The PDK used here is ASAP7 with modified .lib files: the timing, capacitance and power values were changed, while the .lef, .gds and wire RC files are unchanged. All results below are for the modified .lib, and differ from what the original PDK gives.

`config.mk`:
```
export PLATFORM = asap7
export DESIGN_NAME = fetch_pc_unit
export DESIGN_NICKNAME = d
export VERILOG_FILES = /design/src/rtl/fetch_pc_unit.sv
export SDC_FILE = /design/constraint.sdc
export NUM_CORES = 1
export LEC_CHECK = 0
export ABC_AREA = 1
export CORE_ASPECT_RATIO = 1.2
export CORE_MARGIN = 1.2
export CORE_UTILIZATION = 50
export CORNER = TC
export CTS_CLUSTER_SIZE = 30
export DETAILED_ROUTE_END_ITERATION = 10
export DONT_BUFFER_PORTS = 1
export PLACE_DENSITY = 0.76
export SYNTH_ARGS = -nofsm -noshare
export SYNTH_HDL_FRONTEND = slang
export SYNTH_SLANG_ARGS = --single-unit
export TC_NLDM_LIB_FILES = /design/modified/asap7sc7p5t_AO_RVT_TT_nldm_211120.lib /design/modified/asap7sc7p5t_INVBUF_RVT_TT_nldm_220122.lib /design/modified/asap7sc7p5t_OA_RVT_TT_nldm_211120.lib /design/modified/asap7sc7p5t_SIMPLE_RVT_TT_nldm_211120.lib /design/modified/asap7sc7p5t_SEQ_RVT_TT_nldm_220123.lib
```
`constraint.sdc`:
```
# times in ps, capacitances in fF
create_clock -name clk -period 708 [get_ports clk]
set_input_delay 106.2 -clock clk [delete_from_list [all_inputs] [get_ports clk]]
set_output_delay 106.2 -clock clk [all_outputs]
set_load 1 [all_outputs]
```
`src/rtl/fetch_pc_unit.sv`:
```
// Fetch PC unit: keeps the program counter, issues one instruction fetch at a time and hands the word to decode.
// Optional feature macro FETCH_MISALIGN_TRAP_EN: a misaligned redirect target halts fetch and sets fetch_misaligned.
module fetch_pc_unit #(
    parameter logic [31:0] RESET_PC = 32'h0000_0000
) (
    input  logic        clk,
    input  logic        reset_n,
    input  logic        branch_resolve,
    input  logic        pc_input_sel,
    input  logic [31:0] alu_result,
    output logic        imem_req_valid,
    input  logic        imem_req_ready,
    output logic [31:0] imem_req_addr,
    input  logic        imem_rsp_valid,
    input  logic [31:0] imem_rsp_data,
    output logic        instr_valid,
    input  logic        instr_ready,
    output logic [31:0] instr,
    output logic [31:0] instr_pc,
    output logic        fetch_misaligned
);

    typedef enum logic [1:0] {
        FETCH_REQ  = 2'd0,
        FETCH_WAIT = 2'd1,
        FETCH_HOLD = 2'd2,
        FETCH_HALT = 2'd3
    } fetch_state_t;

    typedef enum logic {
        PC_INPUT_PC_PLUS_4 = 1'b0,
        PC_INPUT_ALU       = 1'b1
    } pc_input_sel_t;

    fetch_state_t state_q, state_d;
    logic [31:0]  pc_q, pc_d;
    logic         kill_q, kill_d;
    logic [31:0]  instr_q, instr_d;
    logic [31:0]  instr_pc_q, instr_pc_d;
    logic         misaligned_q, misaligned_d;
    logic         req_valid_q, req_valid_d;
    logic         instr_valid_q, instr_valid_d;

    logic         redirect_s;
    logic         target_bad_s;
    logic         handshake_s;
    logic [31:0]  target_s;

    // Redirect decode and target legalisation
    always_comb begin
        redirect_s  = branch_resolve && (pc_input_sel_t'(pc_input_sel) == PC_INPUT_ALU);
        handshake_s = req_valid_q && imem_req_ready;
`ifdef FETCH_MISALIGN_TRAP_EN
        target_s     = alu_result;
        target_bad_s = redirect_s && (alu_result[1:0] != 2'b00);
`else
        target_s     = alu_result & 32'hFFFF_FFFC;
        target_bad_s = 1'b0;
`endif
    end

    // Next-state, PC and capture logic
    always_comb begin
        state_d      = state_q;
        pc_d         = pc_q;
        kill_d       = kill_q;
        instr_d      = instr_q;
        instr_pc_d   = instr_pc_q;
        misaligned_d = misaligned_q;
        if ((state_q != FETCH_HALT) && target_bad_s) begin
            state_d      = FETCH_HALT;
            misaligned_d = 1'b1;
            kill_d       = 1'b0;
        end else begin
            case (state_q)
                FETCH_REQ: begin
                    if (redirect_s) pc_d = target_s;
                    else            pc_d = pc_q;
                    // A redirect racing the handshake leaves a stale request in flight
                    if (handshake_s) begin
                        state_d = FETCH_WAIT;
                        kill_d  = redirect_s;
                    end else begin
                        state_d = FETCH_REQ;
                    end
                end
                FETCH_WAIT: begin
                    if (imem_rsp_valid) begin
                        if (kill_q || redirect_s) begin
                            kill_d  = 1'b0;
                            state_d = FETCH_REQ;
                            if (redirect_s) pc_d = target_s;
                            else            pc_d = pc_q;
                        end else begin
                            instr_d    = imem_rsp_data;
                            instr_pc_d = pc_q;
                            state_d    = FETCH_HOLD;
                        end
                    end else if (redirect_s) begin
                        kill_d = 1'b1;
                        pc_d   = target_s;
                    end else begin
                        kill_d = kill_q;
                    end
                end
                FETCH_HOLD: begin
                    if (redirect_s) begin
                        pc_d    = target_s;
                        state_d = FETCH_REQ;
                    end else if (instr_ready) begin
                        pc_d    = pc_q + 32'd4;
                        state_d = FETCH_REQ;
                    end else begin
                        state_d = FETCH_HOLD;
                    end
                end
                FETCH_HALT: state_d = FETCH_HALT;
                default:    state_d = FETCH_REQ;
            endcase
        end
        req_valid_d   = (state_d == FETCH_REQ);
        instr_valid_d = (state_d == FETCH_HOLD);
    end

    // State and registered outputs with synchronous reset
    always_ff @(posedge clk) begin
        if (!reset_n) begin
            state_q       <= FETCH_REQ;
            pc_q          <= RESET_PC;
            kill_q        <= 1'b0;
            instr_q       <= 32'h0000_0000;
            instr_pc_q    <= 32'h0000_0000;
            misaligned_q  <= 1'b0;
            req_valid_q   <= 1'b0;
            instr_valid_q <= 1'b0;
        end else begin
            state_q       <= state_d;
            pc_q          <= pc_d;
            kill_q        <= kill_d;
            instr_q       <= instr_d;
            instr_pc_q    <= instr_pc_d;
            misaligned_q  <= misaligned_d;
            req_valid_q   <= req_valid_d;
            instr_valid_q <= instr_valid_d;
        end
    end

    assign imem_req_valid   = req_valid_q;
    assign imem_req_addr    = pc_q;
    assign instr_valid      = instr_valid_q;
    assign instr            = instr_q;
    assign instr_pc         = instr_pc_q;
    assign fetch_misaligned = misaligned_q;

endmodule

```
`asap7_excerpts/config.mk`:
```
# From asap7/config.mk (excerpt)
# The design's config.mk overrides what is set with ?=.
export DONT_USE_CELLS          = *x1p*_ASAP7* *xp*_ASAP7*
export DONT_USE_CELLS          += SDF* ICG*
export MIN_ROUTING_LAYER       ?= M2
export MIN_CLK_ROUTING_LAYER   ?= M4
export MAX_ROUTING_LAYER       ?= M7
```
`asap7_excerpts/tech.lef`:
```
# From asap7/lef/asap7_tech_1x_201209.lef (excerpt)
LAYER M2
  TYPE ROUTING ;
  DIRECTION HORIZONTAL ;
  WIDTH 0.018 ;
  PITCH 0.045 0.036 ;
END M2
LAYER M3
  TYPE ROUTING ;
  DIRECTION VERTICAL ;
  PITCH 0.036 ;
  WIDTH 0.018 ;
END M3
LAYER M4
  TYPE ROUTING ;
  DIRECTION HORIZONTAL ;
  PITCH 0.048 ;
  WIDTH 0.024 ;
END M4
LAYER M5
  TYPE ROUTING ;
  DIRECTION VERTICAL ;
  PITCH 0.048 ;
  WIDTH 0.024 ;
END M5
LAYER M6
  TYPE ROUTING ;
  DIRECTION HORIZONTAL ;
  PITCH 0.064 ;
  WIDTH 0.032 ;
END M6
LAYER M7
  TYPE ROUTING ;
  DIRECTION VERTICAL ;
  PITCH 0.064 ;
  WIDTH 0.032 ;
  TYPE ROUTING ;
  DIRECTION VERTICAL ;
END M7
# From asap7/lef/asap7sc7p5t_28_R_1x_220121a.lef (excerpt)
SITE asap7sc7p5t
  CLASS CORE ;
  SIZE 0.054 BY 0.270 ;
END asap7sc7p5t
```
`asap7_excerpts/setRC.tcl`:
```
# From asap7/setRC.tcl (excerpt)
# Resistance in kohm and capacitance in fF, per um of wire. Final timing uses extracted values instead.
set_layer_rc -layer M2 -resistance 4.62311E-02 -capacitance 1.84542E-01
set_layer_rc -layer M3 -resistance 3.63251E-02 -capacitance 1.53955E-01
set_layer_rc -layer M4 -resistance 2.03083E-02 -capacitance 1.89434E-01
set_layer_rc -layer M5 -resistance 1.93005E-02 -capacitance 1.71593E-01
set_layer_rc -layer M6 -resistance 1.18619E-02 -capacitance 1.76146E-01
set_layer_rc -layer M7 -resistance 1.25311E-02 -capacitance 1.47030E-01
set_wire_rc -signal -resistance 3.23151E-02 -capacitance 1.73323E-01
set_wire_rc -clock -resistance 5.13971E-02 -capacitance 1.44549E-01
```
`asap7_excerpts/modified/cells.lib`:
```
/* modified .lib (not the original values) */
/* An excerpt, not the whole library; the values are the modified ones that the flow read. Cells:
   for some kinds of gate, the type with the most instances after synthesis of the first run. Some
   cells of the worst setup path after synthesis of the first run are included. Some of that path's
   arcs have their delay table, with only the index points near the path's slews and loads. Of an
   arc's conditions, only those that set its delay on the path are kept. The other tables are
   samples, cut to their first index points. All files have the units and conditions of the first.
   Other cells, attributes and tables are omitted. */
/* /design/modified/asap7sc7p5t_AO_RVT_TT_nldm_211120.lib (modified) */
library (asap7sc7p5t_AO_RVT_TT_nldm_211120) {
  delay_model : table_lookup;
  capacitive_load_unit (1,ff);
  leakage_power_unit : "1pW";
  time_unit : "1ps";
  voltage_unit : "1V";
  input_threshold_pct_fall : 50;
  input_threshold_pct_rise : 50;
  nom_voltage : 0.7;
  output_threshold_pct_fall : 50;
  output_threshold_pct_rise : 50;
  slew_lower_threshold_pct_fall : 10;
  slew_lower_threshold_pct_rise : 10;
  slew_upper_threshold_pct_fall : 90;
  slew_upper_threshold_pct_rise : 90;
  lu_table_template (delay_template_7x7_x1) {
    variable_1 : input_net_transition;
    variable_2 : total_output_net_capacitance;
  }
  cell (AO21x1_ASAP7_75t_R) {
    area : 0.08748;
    leakage_power () {
      value : 135.893;
    }
    pin (Y) {
      direction : output;
      function : "(A1 * A2) + (B)";
      max_capacitance : 46.08;
      timing () {
        related_pin : "A2";
        timing_sense : positive_unate;
        timing_type : combinational;
        cell_fall (delay_template_7x7_x1) {
          index_1 ("40, 80");
          index_2 ("0.72, 1.44");
          values ( \
            "39.5865, 43.9841", \
            "49.1884, 53.734" \
          );
        }
      }
    }
    pin (A1) {
      direction : input;
      capacitance : 0.550465;
    }
    pin (A2) {
      direction : input;
      capacitance : 0.56432;
    }
    pin (B) {
      direction : input;
      capacitance : 0.56503;
    }
  }
}
/* /design/modified/asap7sc7p5t_INVBUF_RVT_TT_nldm_220122.lib (modified) */
library (asap7sc7p5t_INVBUF_RVT_TT_nldm_211120) {
  lu_table_template (delay_template_7x7_x1) {
    variable_1 : input_net_transition;
    variable_2 : total_output_net_capacitance;
  }
  cell (BUFx2_ASAP7_75t_R) {
    area : 0.0729;
    leakage_power () {
      value : 218.282;
    }
    pin (Y) {
      direction : output;
      function : "A";
      max_capacitance : 92.16;
      timing () {
        related_pin : "A";
        timing_sense : positive_unate;
        timing_type : combinational;
        cell_fall (delay_template_7x7_x1) {
          index_1 ("5, 10, 20, 40, 80");
          index_2 ("1.44, 2.88, 5.76, 11.52");
          values ( \
            "23.4556, 27.3275, 34.0112, 46.3025", \
            "25.596, 29.4954, 36.1799, 48.4718", \
            "30.2696, 34.0603, 40.6597, 53.0812", \
            "38.4446, 42.4454, 49.1562, 61.4977", \
            "49.7213, 54.0318, 61.088, 73.5627" \
          );
        }
      }
    }
    pin (A) {
      direction : input;
      capacitance : 0.406052;
    }
  }
  cell (INVx1_ASAP7_75t_R) {
    area : 0.04374;
    leakage_power () {
      value : 100.783;
    }
    pin (Y) {
      direction : output;
      function : "!A";
      max_capacitance : 46.08;
      timing () {
        related_pin : "A";
        timing_sense : negative_unate;
        timing_type : combinational;
        cell_rise (delay_template_7x7_x1) {
          index_1 ("5, 10");
          index_2 ("0.72, 1.44");
          values ( \
            "8.91022, 12.6952", \
            "11.2222, 14.9845" \
          );
        }
      }
    }
    pin (A) {
      direction : input;
      capacitance : 0.607529;
    }
  }
}
/* /design/modified/asap7sc7p5t_OA_RVT_TT_nldm_211120.lib (modified) */
library (asap7sc7p5t_OA_RVT_TT_nldm_211120) {
  lu_table_template (delay_template_7x7_x1) {
    variable_1 : input_net_transition;
    variable_2 : total_output_net_capacitance;
  }
  power_lut_template (power_template_7x7_x1) {
    variable_1 : input_transition_time;
    variable_2 : total_output_net_capacitance;
  }
  cell (OA21x2_ASAP7_75t_R) {
    area : 0.10206;
    leakage_power () {
      value : 280.959;
    }
    pin (Y) {
      direction : output;
      function : "(A1 * B) + (A2 * B)";
      max_capacitance : 92.16;
      internal_power () {
        related_pin : "B";
        when : "(!A1 * A2)";
        rise_power (power_template_7x7_x1) {
          index_1 ("5, 10, 20");
          index_2 ("1.44, 2.88");
          values ( \
            "0.159618, 0.167331", \
            "0.156215, 0.163696", \
            "0.152369, 0.155833" \
          );
        }
      }
    }
    pin (A1) {
      direction : input;
      capacitance : 0.538043;
    }
    pin (A2) {
      direction : input;
      capacitance : 0.567344;
    }
    pin (B) {
      direction : input;
      capacitance : 0.555474;
    }
  }
  cell (OAI22x1_ASAP7_75t_R) {
    area : 0.1458;
    pin (Y) {
      direction : output;
      function : "(!A1 * !A2) + (!B1 * !B2)";
      max_capacitance : 46.08;
      timing () {
        related_pin : "A1";
        timing_sense : negative_unate;
        timing_type : combinational;
        when : "(!A2 * B1 * !B2)";
        cell_rise (delay_template_7x7_x1) {
          index_1 ("20, 40, 80");
          index_2 ("2.88, 5.76, 11.52");
          values ( \
            "26.3787, 39.5559, 65.465", \
            "32.0024, 45.5092, 71.3794", \
            "40.4824, 56.53, 83.7041" \
          );
        }
      }
    }
    pin (A1) {
      direction : input;
      capacitance : 1.03816;
    }
    pin (A2) {
      direction : input;
      capacitance : 1.17195;
    }
    pin (B1) {
      direction : input;
      capacitance : 0.949386;
    }
    pin (B2) {
      direction : input;
      capacitance : 1.08814;
    }
  }
}
/* /design/modified/asap7sc7p5t_SIMPLE_RVT_TT_nldm_211120.lib (modified) */
library (asap7sc7p5t_SIMPLE_RVT_TT_nldm_211120) {
  lu_table_template (delay_template_7x7_x1) {
    variable_1 : input_net_transition;
    variable_2 : total_output_net_capacitance;
  }
  power_lut_template (power_template_7x7_x1) {
    variable_1 : input_transition_time;
    variable_2 : total_output_net_capacitance;
  }
  cell (AND2x2_ASAP7_75t_R) {
    area : 0.08748;
    leakage_power () {
      value : 160.271;
    }
    pin (Y) {
      direction : output;
      function : "(A * B)";
      max_capacitance : 92.16;
      timing () {
        related_pin : "A";
        timing_sense : positive_unate;
        timing_type : combinational;
        cell_fall (delay_template_7x7_x1) {
          index_1 ("5, 10");
          index_2 ("1.44, 2.88");
          values ( \
            "23.3905, 27.055", \
            "25.4183, 29.1958" \
          );
        }
      }
    }
    pin (A) {
      direction : input;
      capacitance : 0.405994;
    }
    pin (B) {
      direction : input;
      capacitance : 0.44211;
    }
  }
  cell (NAND2x1_ASAP7_75t_R) {
    area : 0.08748;
    leakage_power () {
      value : 187.033;
    }
    pin (Y) {
      direction : output;
      function : "(!A) + (!B)";
      max_capacitance : 46.08;
      timing () {
        related_pin : "A";
        timing_sense : negative_unate;
        timing_type : combinational;
        cell_rise (delay_template_7x7_x1) {
          index_1 ("5, 10, 20");
          index_2 ("0.72, 1.44, 2.88");
          values ( \
            "16.6034, 21.3461, 30.5965", \
            "19.348, 24.2464, 33.4659", \
            "25.2011, 30.0072, 39.341" \
          );
        }
      }
    }
    pin (A) {
      direction : input;
      capacitance : 1.01989;
    }
    pin (B) {
      direction : input;
      capacitance : 1.02004;
    }
  }
  cell (NOR2x1_ASAP7_75t_R) {
    area : 0.08748;
    leakage_power () {
      value : 140.327;
    }
    pin (Y) {
      direction : output;
      function : "(!A * !B)";
      max_capacitance : 46.08;
      timing () {
        related_pin : "B";
        timing_sense : negative_unate;
        timing_type : combinational;
        cell_rise (delay_template_7x7_x1) {
          index_1 ("5, 10, 20");
          index_2 ("0.72, 1.44");
          values ( \
            "7.48014, 10.1582", \
            "8.83924, 11.5838", \
            "11.1729, 14.4009" \
          );
        }
      }
      internal_power () {
        related_pin : "B";
        rise_power (power_template_7x7_x1) {
          index_1 ("5, 10");
          index_2 ("0.72, 1.44");
          values ( \
            "0.230362, 0.234877", \
            "0.223058, 0.230005" \
          );
        }
      }
    }
    pin (A) {
      direction : input;
      capacitance : 1.00136;
    }
    pin (B) {
      direction : input;
      capacitance : 1.01718;
    }
  }
  cell (NOR2x2_ASAP7_75t_R) {
    area : 0.1458;
    pin (Y) {
      direction : output;
      function : "(!A * !B)";
      max_capacitance : 92.16;
      timing () {
        related_pin : "B";
        timing_sense : negative_unate;
        timing_type : combinational;
        cell_fall (delay_template_7x7_x1) {
          index_1 ("80, 160");
          index_2 ("2.88, 5.76");
          values ( \
            "23.7913, 32.1083", \
            "31.8971, 43.2194" \
          );
        }
      }
    }
    pin (A) {
      direction : input;
      capacitance : 1.93079;
    }
    pin (B) {
      direction : input;
      capacitance : 2.05083;
    }
  }
  cell (OR2x2_ASAP7_75t_R) {
    area : 0.08748;
    leakage_power () {
      value : 214.766;
    }
    pin (Y) {
      direction : output;
      function : "(A) + (B)";
      max_capacitance : 92.16;
    }
    pin (A) {
      direction : input;
      capacitance : 0.511784;
    }
    pin (B) {
      direction : input;
      capacitance : 0.525972;
    }
  }
  cell (OR3x1_ASAP7_75t_R) {
    area : 0.08748;
    pin (Y) {
      direction : output;
      function : "(A) + (B) + (C)";
      max_capacitance : 46.08;
      timing () {
        related_pin : "A";
        timing_sense : positive_unate;
        timing_type : combinational;
        cell_fall (delay_template_7x7_x1) {
          index_1 ("10, 20");
          index_2 ("0.72, 1.44, 2.88");
          values ( \
            "26.2499, 29.7737, 35.5763", \
            "29.0628, 32.578, 38.3736" \
          );
        }
      }
    }
    pin (A) {
      direction : input;
      capacitance : 0.597424;
    }
    pin (B) {
      direction : input;
      capacitance : 0.558593;
    }
    pin (C) {
      direction : input;
      capacitance : 0.558881;
    }
  }
  cell (TIELOx1_ASAP7_75t_R) {
    area : 0.04374;
    leakage_power () {
      value : 2.08604;
    }
    pin (L) {
      direction : output;
      function : "0";
    }
  }
  cell (XOR2x2_ASAP7_75t_R) {
    area : 0.16038;
    leakage_power () {
      value : 296.726;
    }
    pin (Y) {
      direction : output;
      function : "(A * !B) + (!A * B)";
      max_capacitance : 92.16;
      timing () {
        related_pin : "A";
        timing_sense : positive_unate;
        timing_type : combinational;
        when : "!B";
        cell_rise (delay_template_7x7_x1) {
          index_1 ("5, 10");
          index_2 ("1.44, 2.88");
          values ( \
            "36.0598, 42.1754", \
            "37.9482, 44.0596" \
          );
        }
      }
    }
    pin (A) {
      direction : input;
      capacitance : 0.690628;
    }
    pin (B) {
      direction : input;
      capacitance : 0.729023;
    }
  }
}
/* /design/modified/asap7sc7p5t_SEQ_RVT_TT_nldm_220123.lib (modified) */
library (asap7sc7p5t_SEQ_RVT_TT_nldm_220123) {
  lu_table_template (delay_template_7x7) {
    variable_1 : input_net_transition;
    variable_2 : total_output_net_capacitance;
  }
  power_lut_template (passive_power_template_7x1) {
    variable_1 : input_transition_time;
  }
  cell (DFFHQNx1_ASAP7_75t_R) {
    area : 0.2916;
    leakage_power () {
      value : 468.663;
    }
    pin (QN) {
      direction : output;
      function : "IQN";
      max_capacitance : 46.08;
      timing () {
        related_pin : "CLK";
        timing_sense : non_unate;
        timing_type : rising_edge;
        cell_rise (delay_template_7x7) {
          index_1 ("5, 10");
          index_2 ("0.72, 1.44, 2.88");
          values ( \
            "55.325, 61.075, 70.44", \
            "57.3613, 63.1178, 72.4848" \
          );
        }
      }
    }
    pin (CLK) {
      direction : input;
      capacitance : 0.469989;
      internal_power () {
        when : "(!D * !QN)";
        fall_power (passive_power_template_7x1) {
          index_1 ("5, 10, 20");
          values ( \
            "0.424639, 0.4221, 0.417734" \
          );
        }
      }
    }
    pin (D) {
      direction : input;
      capacitance : 0.553234;
    }
    ff (IQN,IQNN) {
      clocked_on : "CLK";
      next_state : "!D";
    }
  }
}
```
# results with the modified .lib
# The excerpt's cells in the synthesized netlist of the first run
# synth_cells_by_type
cell	n	area_um2
NOR2x1	151	13.209
OA21x2	131	13.370
INVx1	121	5.293
DFFHQNx1	97	28.285
BUFx2	56	4.082
NAND2x1	46	4.024
AND2x2	16	1.400
AO21x1	16	1.400
OR2x2	5	0.437
OR3x1	3	0.262
XOR2x2	1	0.160
NOR2x2	1	0.146
OAI22x1	1	0.146
TIELOx1	1	0.044
other types (13)	102	12.918
all cells	748	85.176

# Cell delays on the worst setup path before layout of the first run
# Ideal clock, no wire load.
# synth_path_start
path_type	input to register
input_arrival_ps	106.2
# synth_path_arcs
cell	pins	edges	input_transition_ps	output_load_fF	arc_delay_ps
AND2x2	A -> Y	fall -> fall	0.0	1.65	21.9
OR3x1	A -> Y	fall -> fall	12.5	0.41	25.4
BUFx2	A -> Y	fall -> fall	9.9	4.71	33.7
OAI22x1	A1 -> Y	fall -> rise	25.7	6.74	45.7
NOR2x2	B -> Y	rise -> fall	80.8	3.46	25.6
BUFx2	A -> Y	fall -> fall	27.5	9.46	51.8
AO21x1	A2 -> Y	fall -> fall	45.6	1.01	42.7
NOR2x1	B -> Y	fall -> rise	17.8	0.55	9.9
# synth_capture
t_arrival_ps	362.9
required_ps	684.1
slack_ps	321.2

# results with the modified .lib
==> results.rst, run 1 <==
.. list-table::
   :header-rows: 1

   * - Metric
     - Value
   * - Outcome
     - finished, final reports clean
   * - Number of warnings printed during yosys synthesis
     - 1
   * - Worst setup path category
     - flop to flop
   * - Static Leak
     - 129.6 nW
   * - Overall fraction of global-route tracks in use
     - 0.09166
   * - Type of the tightest min-delay check
     - input port to flop
   * - Maximum clock frequency
     - 1.953 GHz
   * - Max-cap violations
     - 0
   * - Kind of start point of the critical path
     - flop
   * - Post-synthesis cell count
     - 748
   * - Sequential fraction of design power
     - 0.423
   * - First-pass GRT wire length
     - 2805 um
   * - H-Tree Depth
     - 3
   * - Area share of xor/xnor cells in the synthesized design
     - 0.001883
   * - Count of unique library cells instantiated by Yosys
     - 27
   * - Effective utilization at floorplan
     - 0.5130
   * - Total of flip-flops plus latches after synthesis
     - 97
   * - Resize count post-CTS
     - 0
   * - Cell chain of the critical path
     - INVx1 -> AND3x1 -> INVx1 -> OAI22x1 -> NOR2x2 -> INVx3 -> NAND2x1 -> AOI21x1
   * - Source-to-sink clock delay at the later pin of the worst-skew pair
     - 87 ps
   * - Routed WL
     - 1816 um
   * - Cell type of the slowest stage on the worst timing path
     - NOR2x2_ASAP7_75t_R
   * - Portion of total power attributed to the clock network
     - 0.381
   * - Buffer cell driving the clock tree root
     - BUFx4_ASAP7_75t_R
   * - Period utilisation layout
     - 0.7234
   * - Combinational share of power
     - 0.196
   * - Type of element capturing the critical path
     - flop
   * - Post-DP HPWL
     - 1397 um
   * - Setup slack at placement
     - 209.1 ps
   * - Ant. Diodes
     - 0
   * - Largest delay contributor family on the critical path
     - simple AND/OR/NAND/NOR gates
   * - Clock-pin slew on the worst setup and hold paths
     - 40 ps
   * - Number of port buffers
     - 0
   * - Int Power
     - 0.0002281 W
   * - CTS max path bufs
     - 2
   * - Sequential fraction of the synthesis area
     - 0.3321
   * - CTS sink count
     - 97
   * - Min Tclk post-route
     - 512.1 ps
   * - Critical path data required time
     - 774 ps
   * - Setup repair after global routing missed its margin
     - no
   * - Crit-path max FO
     - 40
   * - Post-synthesis area per instance
     - 0.1139 um2
   * - TritonCTS clock tree
     - done
   * - Switching power total
     - 0.0001109 W
   * - Compound-cell area share of the yosys netlist
     - 0.2335
   * - Via-per-instance ratio
     - 6.987
   * - Count of final hold-check violations
     - 0
   * - Setup Skew
     - 6.132 ps
   * - DRC violation total after the first TritonRoute iteration
     - 86
   * - Vias in the first global route
     - 5359
   * - Top cells by area, synth
     - DFFHQNx1_ASAP7_75t_R 33%, OA21x2_ASAP7_75t_R 16%, NOR2x1_ASAP7_75t_R 16%
   * - Power per cell area
     - 3895 nW/um2
   * - Number of remaining DRC errors
     - 0
   * - Final TNS setup
     - 0 ps
   * - Worst Path Arrival
     - 578 ps
   * - Worst slew margin
     - 0.2896
   * - First-pass iteration count of the detailed router
     - 4
   * - Maximum vdd ir drop
     - 0.001793 V
   * - Cell occurring most often along the worst timing path
     - INVx1_ASAP7_75t_R
   * - Switching power as a share of total power
     - 0.3270
   * - Synth-to-Final Area Change
     - 2.209%
   * - Nets
     - 777
   * - Die ar.
     - 239.0 um2
   * - Measured slew at the worst slew-check pin
     - 227.3 ps
   * - GP Congestion
     - 0.5912
   * - CTS buffer count
     - 9
   * - Maximum number of pins on one net before global-route repair
     - 69
   * - Post-synthesis cell area
     - 85.18 um2
   * - Max stage delay on crit path
     - 96 ps
   * - Routed wire per std cell
     - 2.228 um
   * - Remaining global-route overflow
     - 0
   * - Count of pins over their slew limit
     - 0
   * - Share of Yosys cell area claimed by the top area cell type
     - 0.3321
   * - Area share of and/or/nand/nor cells after synthesis
     - 0.3132
   * - Vias post-DR
     - 5694
   * - Instance area after placement
     - 84.07 um2
   * - Share of layout cells above drive strength 1
     - 0.2504
   * - Final antenna-violating net count
     - 0
   * - Dominant combinational cell family by area after synthesis
     - simple AND/OR/NAND/NOR gates
   * - Largest area contributor in the synthesized netlist
     - DFFHQNx1_ASAP7_75t_R
   * - Adder-cell share of the synthesized area
     - 0
   * - Worst Path Buf+Inv
     - 3
   * - Core Rows
     - 52
   * - Setup-failing EPs final
     - 0
   * - Core region area
     - 166.0 um2
   * - Slack of the critical path
     - 195.9 ps
   * - Vert. Die Dim
     - 16.70 um
   * - Post-route standard cell area excluding fillers
     - 87.06 um2
   * - Total I/O pin count
     - 170
   * - Hold buffer count at cts
     - 0
   * - Buffers inserted during post-CTS setup optimization
     - 0
   * - Die W
     - 14.31 um
==> cells in the mapped netlist <==
cell	instances
OAI21x1_ASAP7_75t_R	23
AO22x1_ASAP7_75t_R	1
OR3x1_ASAP7_75t_R	3
OA21x2_ASAP7_75t_R	131
AND4x1_ASAP7_75t_R	4
OR4x1_ASAP7_75t_R	1
INVx3_ASAP7_75t_R	1
OAI22x1_ASAP7_75t_R	1
BUFx12f_ASAP7_75t_R	1
INVx1_ASAP7_75t_R	121
OA211x2_ASAP7_75t_R	1
TIELOx1_ASAP7_75t_R	1
AND2x2_ASAP7_75t_R	16
NOR2x1_ASAP7_75t_R	151
NOR2x2_ASAP7_75t_R	1
XOR2x2_ASAP7_75t_R	1
BUFx6f_ASAP7_75t_R	1
AND3x1_ASAP7_75t_R	16
AO21x1_ASAP7_75t_R	16
AOI22x1_ASAP7_75t_R	2
BUFx2_ASAP7_75t_R	56
NOR3x1_ASAP7_75t_R	33
BUFx3_ASAP7_75t_R	3
NAND2x1_ASAP7_75t_R	46
DFFHQNx1_ASAP7_75t_R	97
OR2x2_ASAP7_75t_R	5
AOI21x1_ASAP7_75t_R	15
==> flip-flops by register name, summed over array words and instances (netlist names) <==
signal          count
imem_req_addr      30
instr_valid         1
imem_req_valid      1
kill_q              1
instr              32
state_q             2
instr_pc           30
==> cells by family (layout without fill, tap and decap cells) <==
family,Yosys count,after routing
DFF,97,97
buffers and inverters,183,142
other,1,5
and+or+nand+nor,276,276
xor gates and xnor gates,1,1
AOI/OAI and AO/OA,190,190
==> worst reg2reg max path, delay by kind of cell (launching register included) <==
kind / cells / stage delay, ps
simple gates: 3 / 176
buf+inv: 3 / 158
flops: 1 / 85
compound gates: 2 / 74
==> power by group through the flow <==
stage	combinational, W	clock, W	sequential, W
after global routing	0.0000705	0.000135	0.000144
after floorplan	0.0000719	0	0.000144
after CTS	0.0000670	0.000131	0.000143
final	0.0000665	0.000129	0.000143
after detailed placement	0.0000667	0	0.000149
after global placement	0.0000657	0	0.000149
==> through the flow <==
step | std cells | power (W) | hold WS (ps) | utilization
floorplan | 752 | 0.0002154 | 82.98 | -
global placement | 799 | 0.0002144 | 85.76 | 0.5063
detailed placement | 799 | 0.0002156 | 85.93 | 0.5063
CTS | 815 | 0.0003412 | 15.73 | 0.5243
global route | 815 | 0.0003501 | 10.74 | 0.5243
finish | 815 | 0.0003391 | 17.49 | 0.5243
==> area by class of cell <==
class                      instances  area (um2)
fill                             854       78.98
multi-input combinational        467       46.73
sequential                        97       28.29
inverter                         122       5.395
tap                              104       3.033
clock buffer                      11       1.793
clock inverter                     5       1.196
timing repair buffer               4      0.4082
tie                                5      0.2187
==> per-layer routing <==
layer	GRT usage	routed length, um	share of wire
M4	0.04653	228	0.13
M7	0	0	0
M3	0.1824	850	0.47
M6	0	0	0
M2	0.1843	634	0.35
M5	0.03546	102	0.056
==> cell usage in the layout (no fill, tap or decap), drive strengths merged, types with 16 or more instances in the layout <==
cell    count
NOR2      152
OA21      131
INV       124
DFFHQN     97
NAND2      46
NOR3       33
OAI21      23
AO21       16
AND3       16
AND2       16
==> worst paths after layout <==
check,start,end,slack (ps),cells past startpoint
max,state_q[0],imem_req_addr[23],196,8
min,imem_rsp_data[28],instr[28],17,1
max reg2reg,state_q[0],imem_req_addr[23],196,8
min reg2reg,kill_q,kill_q,85,2
Power figures use the tool's default switching activity.
==> inputs of run 2 (changes only) <==
- ABC_AREA: 1 -> 0
- PLACE_DENSITY: 0.76 -> 0.78
- clock period: 708 -> 437 ps (I/O delays scaled with it)
# results with the modified .lib
==> run 2 against run 1 <==
Compared with the run above: non-clock buffer count increased by 47; critical path depth decreased by 2; die area decreased by 14%; sequential power increased by 55%; routed wire length decreased by 12%; area after synthesis decreased by 17%; utilization increased by 2.6 points; critical path type unchanged; combinational power increased by 12%; synthesized cell count decreased by 21%; count of clock-buffer cells in the layout increased by 1; clock skew increased by 0.60 ps; first-iteration DRC count increased by 1.2%.
==> results.rst, run 2 <==
.. list-table::
   :header-rows: 1

   * - Metric
     - Value
   * - Routed WL
     - 1591 um (was 1816 um)
   * - Type of the tightest min-delay check
     - input port to flop (unchanged)
   * - Number of remaining DRC errors
     - 0 (unchanged)
   * - Number of warnings printed during yosys synthesis
     - 1 (unchanged)
   * - Flip-flop count of the largest register, all copies and words added
     - 32 (unchanged)
   * - CTS sink count
     - 97 (unchanged)
   * - Nets
     - 674 (was 777)
   * - Maximum vdd ir drop
     - 0.002778 V (was 0.001793 V)
   * - Final antenna-violating net count
     - 0 (unchanged)
   * - Effective utilization at floorplan
     - 0.5171 (was 0.5130)
   * - Area share of and/or/nand/nor cells after synthesis
     - 0.2100 (was 0.3132)
   * - Post-synthesis area per instance
     - 0.1205 um2 (was 0.1139 um2)
   * - Adder-cell share of the synthesized area
     - 0 (unchanged)
   * - Maximum number of pins on one net before global-route repair
     - 82 (was 69)
   * - Vias in the first global route
     - 4841 (was 5359)
   * - Outcome
     - finished, final reports clean (unchanged)
   * - Power per cell area
     - 5810 nW/um2 (was 3895 nW/um2)
   * - Worst slew margin
     - 0.4894 (was 0.2896)
   * - Total I/O pin count
     - 170 (unchanged)
   * - Max-cap violations
     - 0 (unchanged)
   * - DRC violation total after the first TritonRoute iteration
     - 87 (was 86)
   * - Ant. Diodes
     - 0 (unchanged)
   * - Post-route standard cell area excluding fillers
     - 75.41 um2 (was 87.06 um2)
   * - CTS max path bufs
     - 2 (unchanged)
   * - Area share of xor/xnor cells in the synthesized design
     - 0.002469 (was 0.001883)
   * - Count of unique library cells instantiated by Yosys
     - 31 (was 27)
   * - Count of final hold-check violations
     - 0 (unchanged)
   * - Most used flip-flop cell after synthesis
     - DFFHQNx1_ASAP7_75t_R (unchanged)
   * - Final TNS setup
     - 0 ps (unchanged)
   * - H-Tree Depth
     - 3 (unchanged)
   * - CTS buffer count
     - 9 (unchanged)
   * - First-pass GRT wire length
     - 2438 um (was 2805 um)
   * - Buffers inserted during post-CTS setup optimization
     - 0 (unchanged)
   * - Synth cell count leaders
     - 104 x INVx1_ASAP7_75t_R, 97 x DFFHQNx1_ASAP7_75t_R, 81 x NAND2x1_ASAP7_75t_R (was 151 x NOR2x1_ASAP7_75t_R, 131 x OA21x2_ASAP7_75t_R, 121 x INVx1_ASAP7_75t_R)
   * - Share of layout cells above drive strength 1
     - 0.3388 (was 0.2504)
   * - Setup repair after global routing missed its margin
     - no (unchanged)
   * - Buffer cell driving the clock tree root
     - BUFx4_ASAP7_75t_R (unchanged)
   * - Async set or reset register ratio after synthesis
     - 0 (unchanged)
   * - Overall fraction of global-route tracks in use
     - 0.09049 (was 0.09166)
   * - Core region area
     - 137.1 um2 (was 166.0 um2)
   * - Post-synthesis cell count
     - 588 (was 748)
   * - Crit-path max FO
     - 24 (was 40)
   * - Sequential fraction of the synthesis area
     - 0.3991 (was 0.3321)
   * - Via-per-instance ratio
     - 7.396 (was 6.987)
   * - Static Leak
     - 117.4 nW (was 129.6 nW)
   * - Dominant cell by count in the synthesized netlist
     - INVx1_ASAP7_75t_R (was NOR2x1_ASAP7_75t_R)
   * - First-pass iteration count of the detailed router
     - 4 (unchanged)
   * - Dominant combinational cell family by area after synthesis
     - compound AO/OA/AOI/OAI gates (was simple AND/OR/NAND/NOR gates)
   * - Setup-failing EPs final
     - 0 (unchanged)
   * - Remaining global-route overflow
     - 0 (unchanged)
   * - Maximum clock frequency
     - 2.562 GHz (was 1.953 GHz)
   * - Vias post-DR
     - 5192 (was 5694)
   * - Leading cell type in the layout, fill and taps excluded
     - INVx1_ASAP7_75t_R (was NOR2x1_ASAP7_75t_R)
   * - Count of pins over their slew limit
     - 0 (unchanged)
   * - Instance area after placement
     - 71.08 um2 (was 84.07 um2)
   * - Final design utilization
     - 0.5502 (was 0.5243)
   * - Top cells by area, synth
     - DFFHQNx1_ASAP7_75t_R 40%, OA211x2_ASAP7_75t_R 13%, NAND2x1_ASAP7_75t_R 10% (was DFFHQNx1_ASAP7_75t_R 33%, OA21x2_ASAP7_75t_R 16%, NOR2x1_ASAP7_75t_R 16%)
   * - Tightest hold margin
     - 6.182 ps (was 17.49 ps)
   * - Min Tclk post-route
     - 390.3 ps (was 512.1 ps)
   * - Post-DP HPWL
     - 1108 um (was 1397 um)
   * - Clock-pin slew on the worst setup and hold paths
     - 36 ps (was 40 ps)
   * - Total of flip-flops plus latches after synthesis
     - 97 (unchanged)
   * - Core Rows
     - 47 (was 52)
   * - Sum of internal, switching and leakage power
     - 0.0004381 W (was 0.0003391 W)
   * - Vert. Die Dim
     - 15.44 um (was 16.70 um)
   * - Synth-to-Final Area Change
     - 6.398% (was 2.209%)
   * - Type of element capturing the critical path
     - flop (unchanged)
   * - Worst setup path category
     - flop to flop (unchanged)
   * - Routed wire per std cell
     - 2.266 um (was 2.228 um)
   * - Source-to-sink clock delay at the later pin of the worst-skew pair
     - 83 ps (was 87 ps)
   * - Number of port buffers
     - 0 (unchanged)
   * - Kind of start point of the critical path
     - flop (unchanged)
   * - Die ar.
     - 204.9 um2 (was 239.0 um2)
   * - Period utilisation layout
     - 0.8931 (was 0.7234)
   * - Share of Yosys cell area claimed by the top area cell type
     - 0.3991 (was 0.3321)
   * - GP Congestion
     - 0.5583 (was 0.5912)
   * - Die W
     - 13.27 um (was 14.31 um)
   * - Worst Path Arrival
     - 457 ps (was 578 ps)
   * - Post-synthesis cell area
     - 70.87 um2 (was 85.18 um2)
   * - Compound-cell area share of the yosys netlist
     - 0.2668 (was 0.2335)
   * - Highest-count cells in the layout ignoring fill and taps
     - 104 x INVx1_ASAP7_75t_R, 97 x DFFHQNx1_ASAP7_75t_R, 81 x NAND2x1_ASAP7_75t_R (was 151 x NOR2x1_ASAP7_75t_R, 131 x OA21x2_ASAP7_75t_R, 119 x INVx1_ASAP7_75t_R)
   * - Largest area contributor in the synthesized netlist
     - DFFHQNx1_ASAP7_75t_R (unchanged)
   * - Setup Skew
     - 6.733 ps (was 6.132 ps)
   * - TritonCTS clock tree
     - done (unchanged)
   * - Critical path data required time
     - 504 ps (was 774 ps)
   * - Measured slew at the worst slew-check pin
     - 163.4 ps (was 227.3 ps)
## run 2: path summary, 6_finish.rpt
check | from | end | slack [ps] | cells past startpoint
worst min register to register | kill_q | kill_q | 99 | 3
worst min-delay path | alu_result[26] | imem_req_addr[26] | 6 | 3
worst max-delay path | state_q[1] | imem_req_addr[2] | 47 | 6
worst max register to register | state_q[1] | imem_req_addr[2] | 47 | 6
## run 2: where the power goes
group / leakage [nW] / internal [W] / total [W] / switching [W]
Sequential: 43.9 / 0.000209 / 0.000222 / 0.0000128
Clock: 2.61 / 0.0000598 / 0.000141 / 0.0000814
Combinational: 70.9 / 0.0000367 / 0.0000748 / 0.0000380
Total: 117 / 0.000306 / 0.000438 / 0.000132
## run 2: stage by stage
step / setup WS, ps / instances
after global routing: 35.87 / 702
after CTS: 51.60 / 699
after global placement: 58.49 / 646
after floorplan: 96.51 / 592
final: 46.71 / 702
after detailed placement: 50.47 / 646
## run 2: layout make-up
cell class	count	area [um2]
Fill cell	693	61.64
Multi-Input combinational cell	334	33.97
Sequential cell	97	28.29
Inverter	105	4.607
Timing Repair Buffer	51	4.170
Tap cell	94	2.741
Clock buffer	12	1.181
Clock inverter	4	0.2333
Tie cell	5	0.2187
## run 2: metal layers
| layer | vias up | routed length, um | track usage | part of all wire |
|---|---|---|---|---|
| M7 | - | 0 | 0 | 0 |
| M6 | 0 | 0 | 0 | 0 |
| M5 | 2 | 107 | 0.04273 | 0.067 |
| M4 | 107 | 205 | 0.04612 | 0.13 |
| M3 | 385 | 704 | 0.1630 | 0.44 |
| M2 | 2706 | 573 | 0.1942 | 0.36 |
| M1 | 1992 | - | - | - |
## run 2: kinds of logic after synthesis
family,count (synthesis)
compound gates,170
xor+xnor,1
buf+inv,156
flops,97
other cells,1
simple gates,163
## run 2: repair_timing
item / in CTS / in global routing
endpoints found under the hold margin: 48 / 18
resized for setup: 0 / 0
hold buffers: 37 / 3
## run 2: critical path, stage by stage (launching register included)
cell and delay, ps:
DFFHQNx1_ASAP7_75t_R 100, INVx2_ASAP7_75t_R 27, AO21x1_ASAP7_75t_R 53, NAND2x1_ASAP7_75t_R 66
BUFx6f_ASAP7_75t_R 54, AO21x1_ASAP7_75t_R 33, OA211x2_ASAP7_75t_R 30
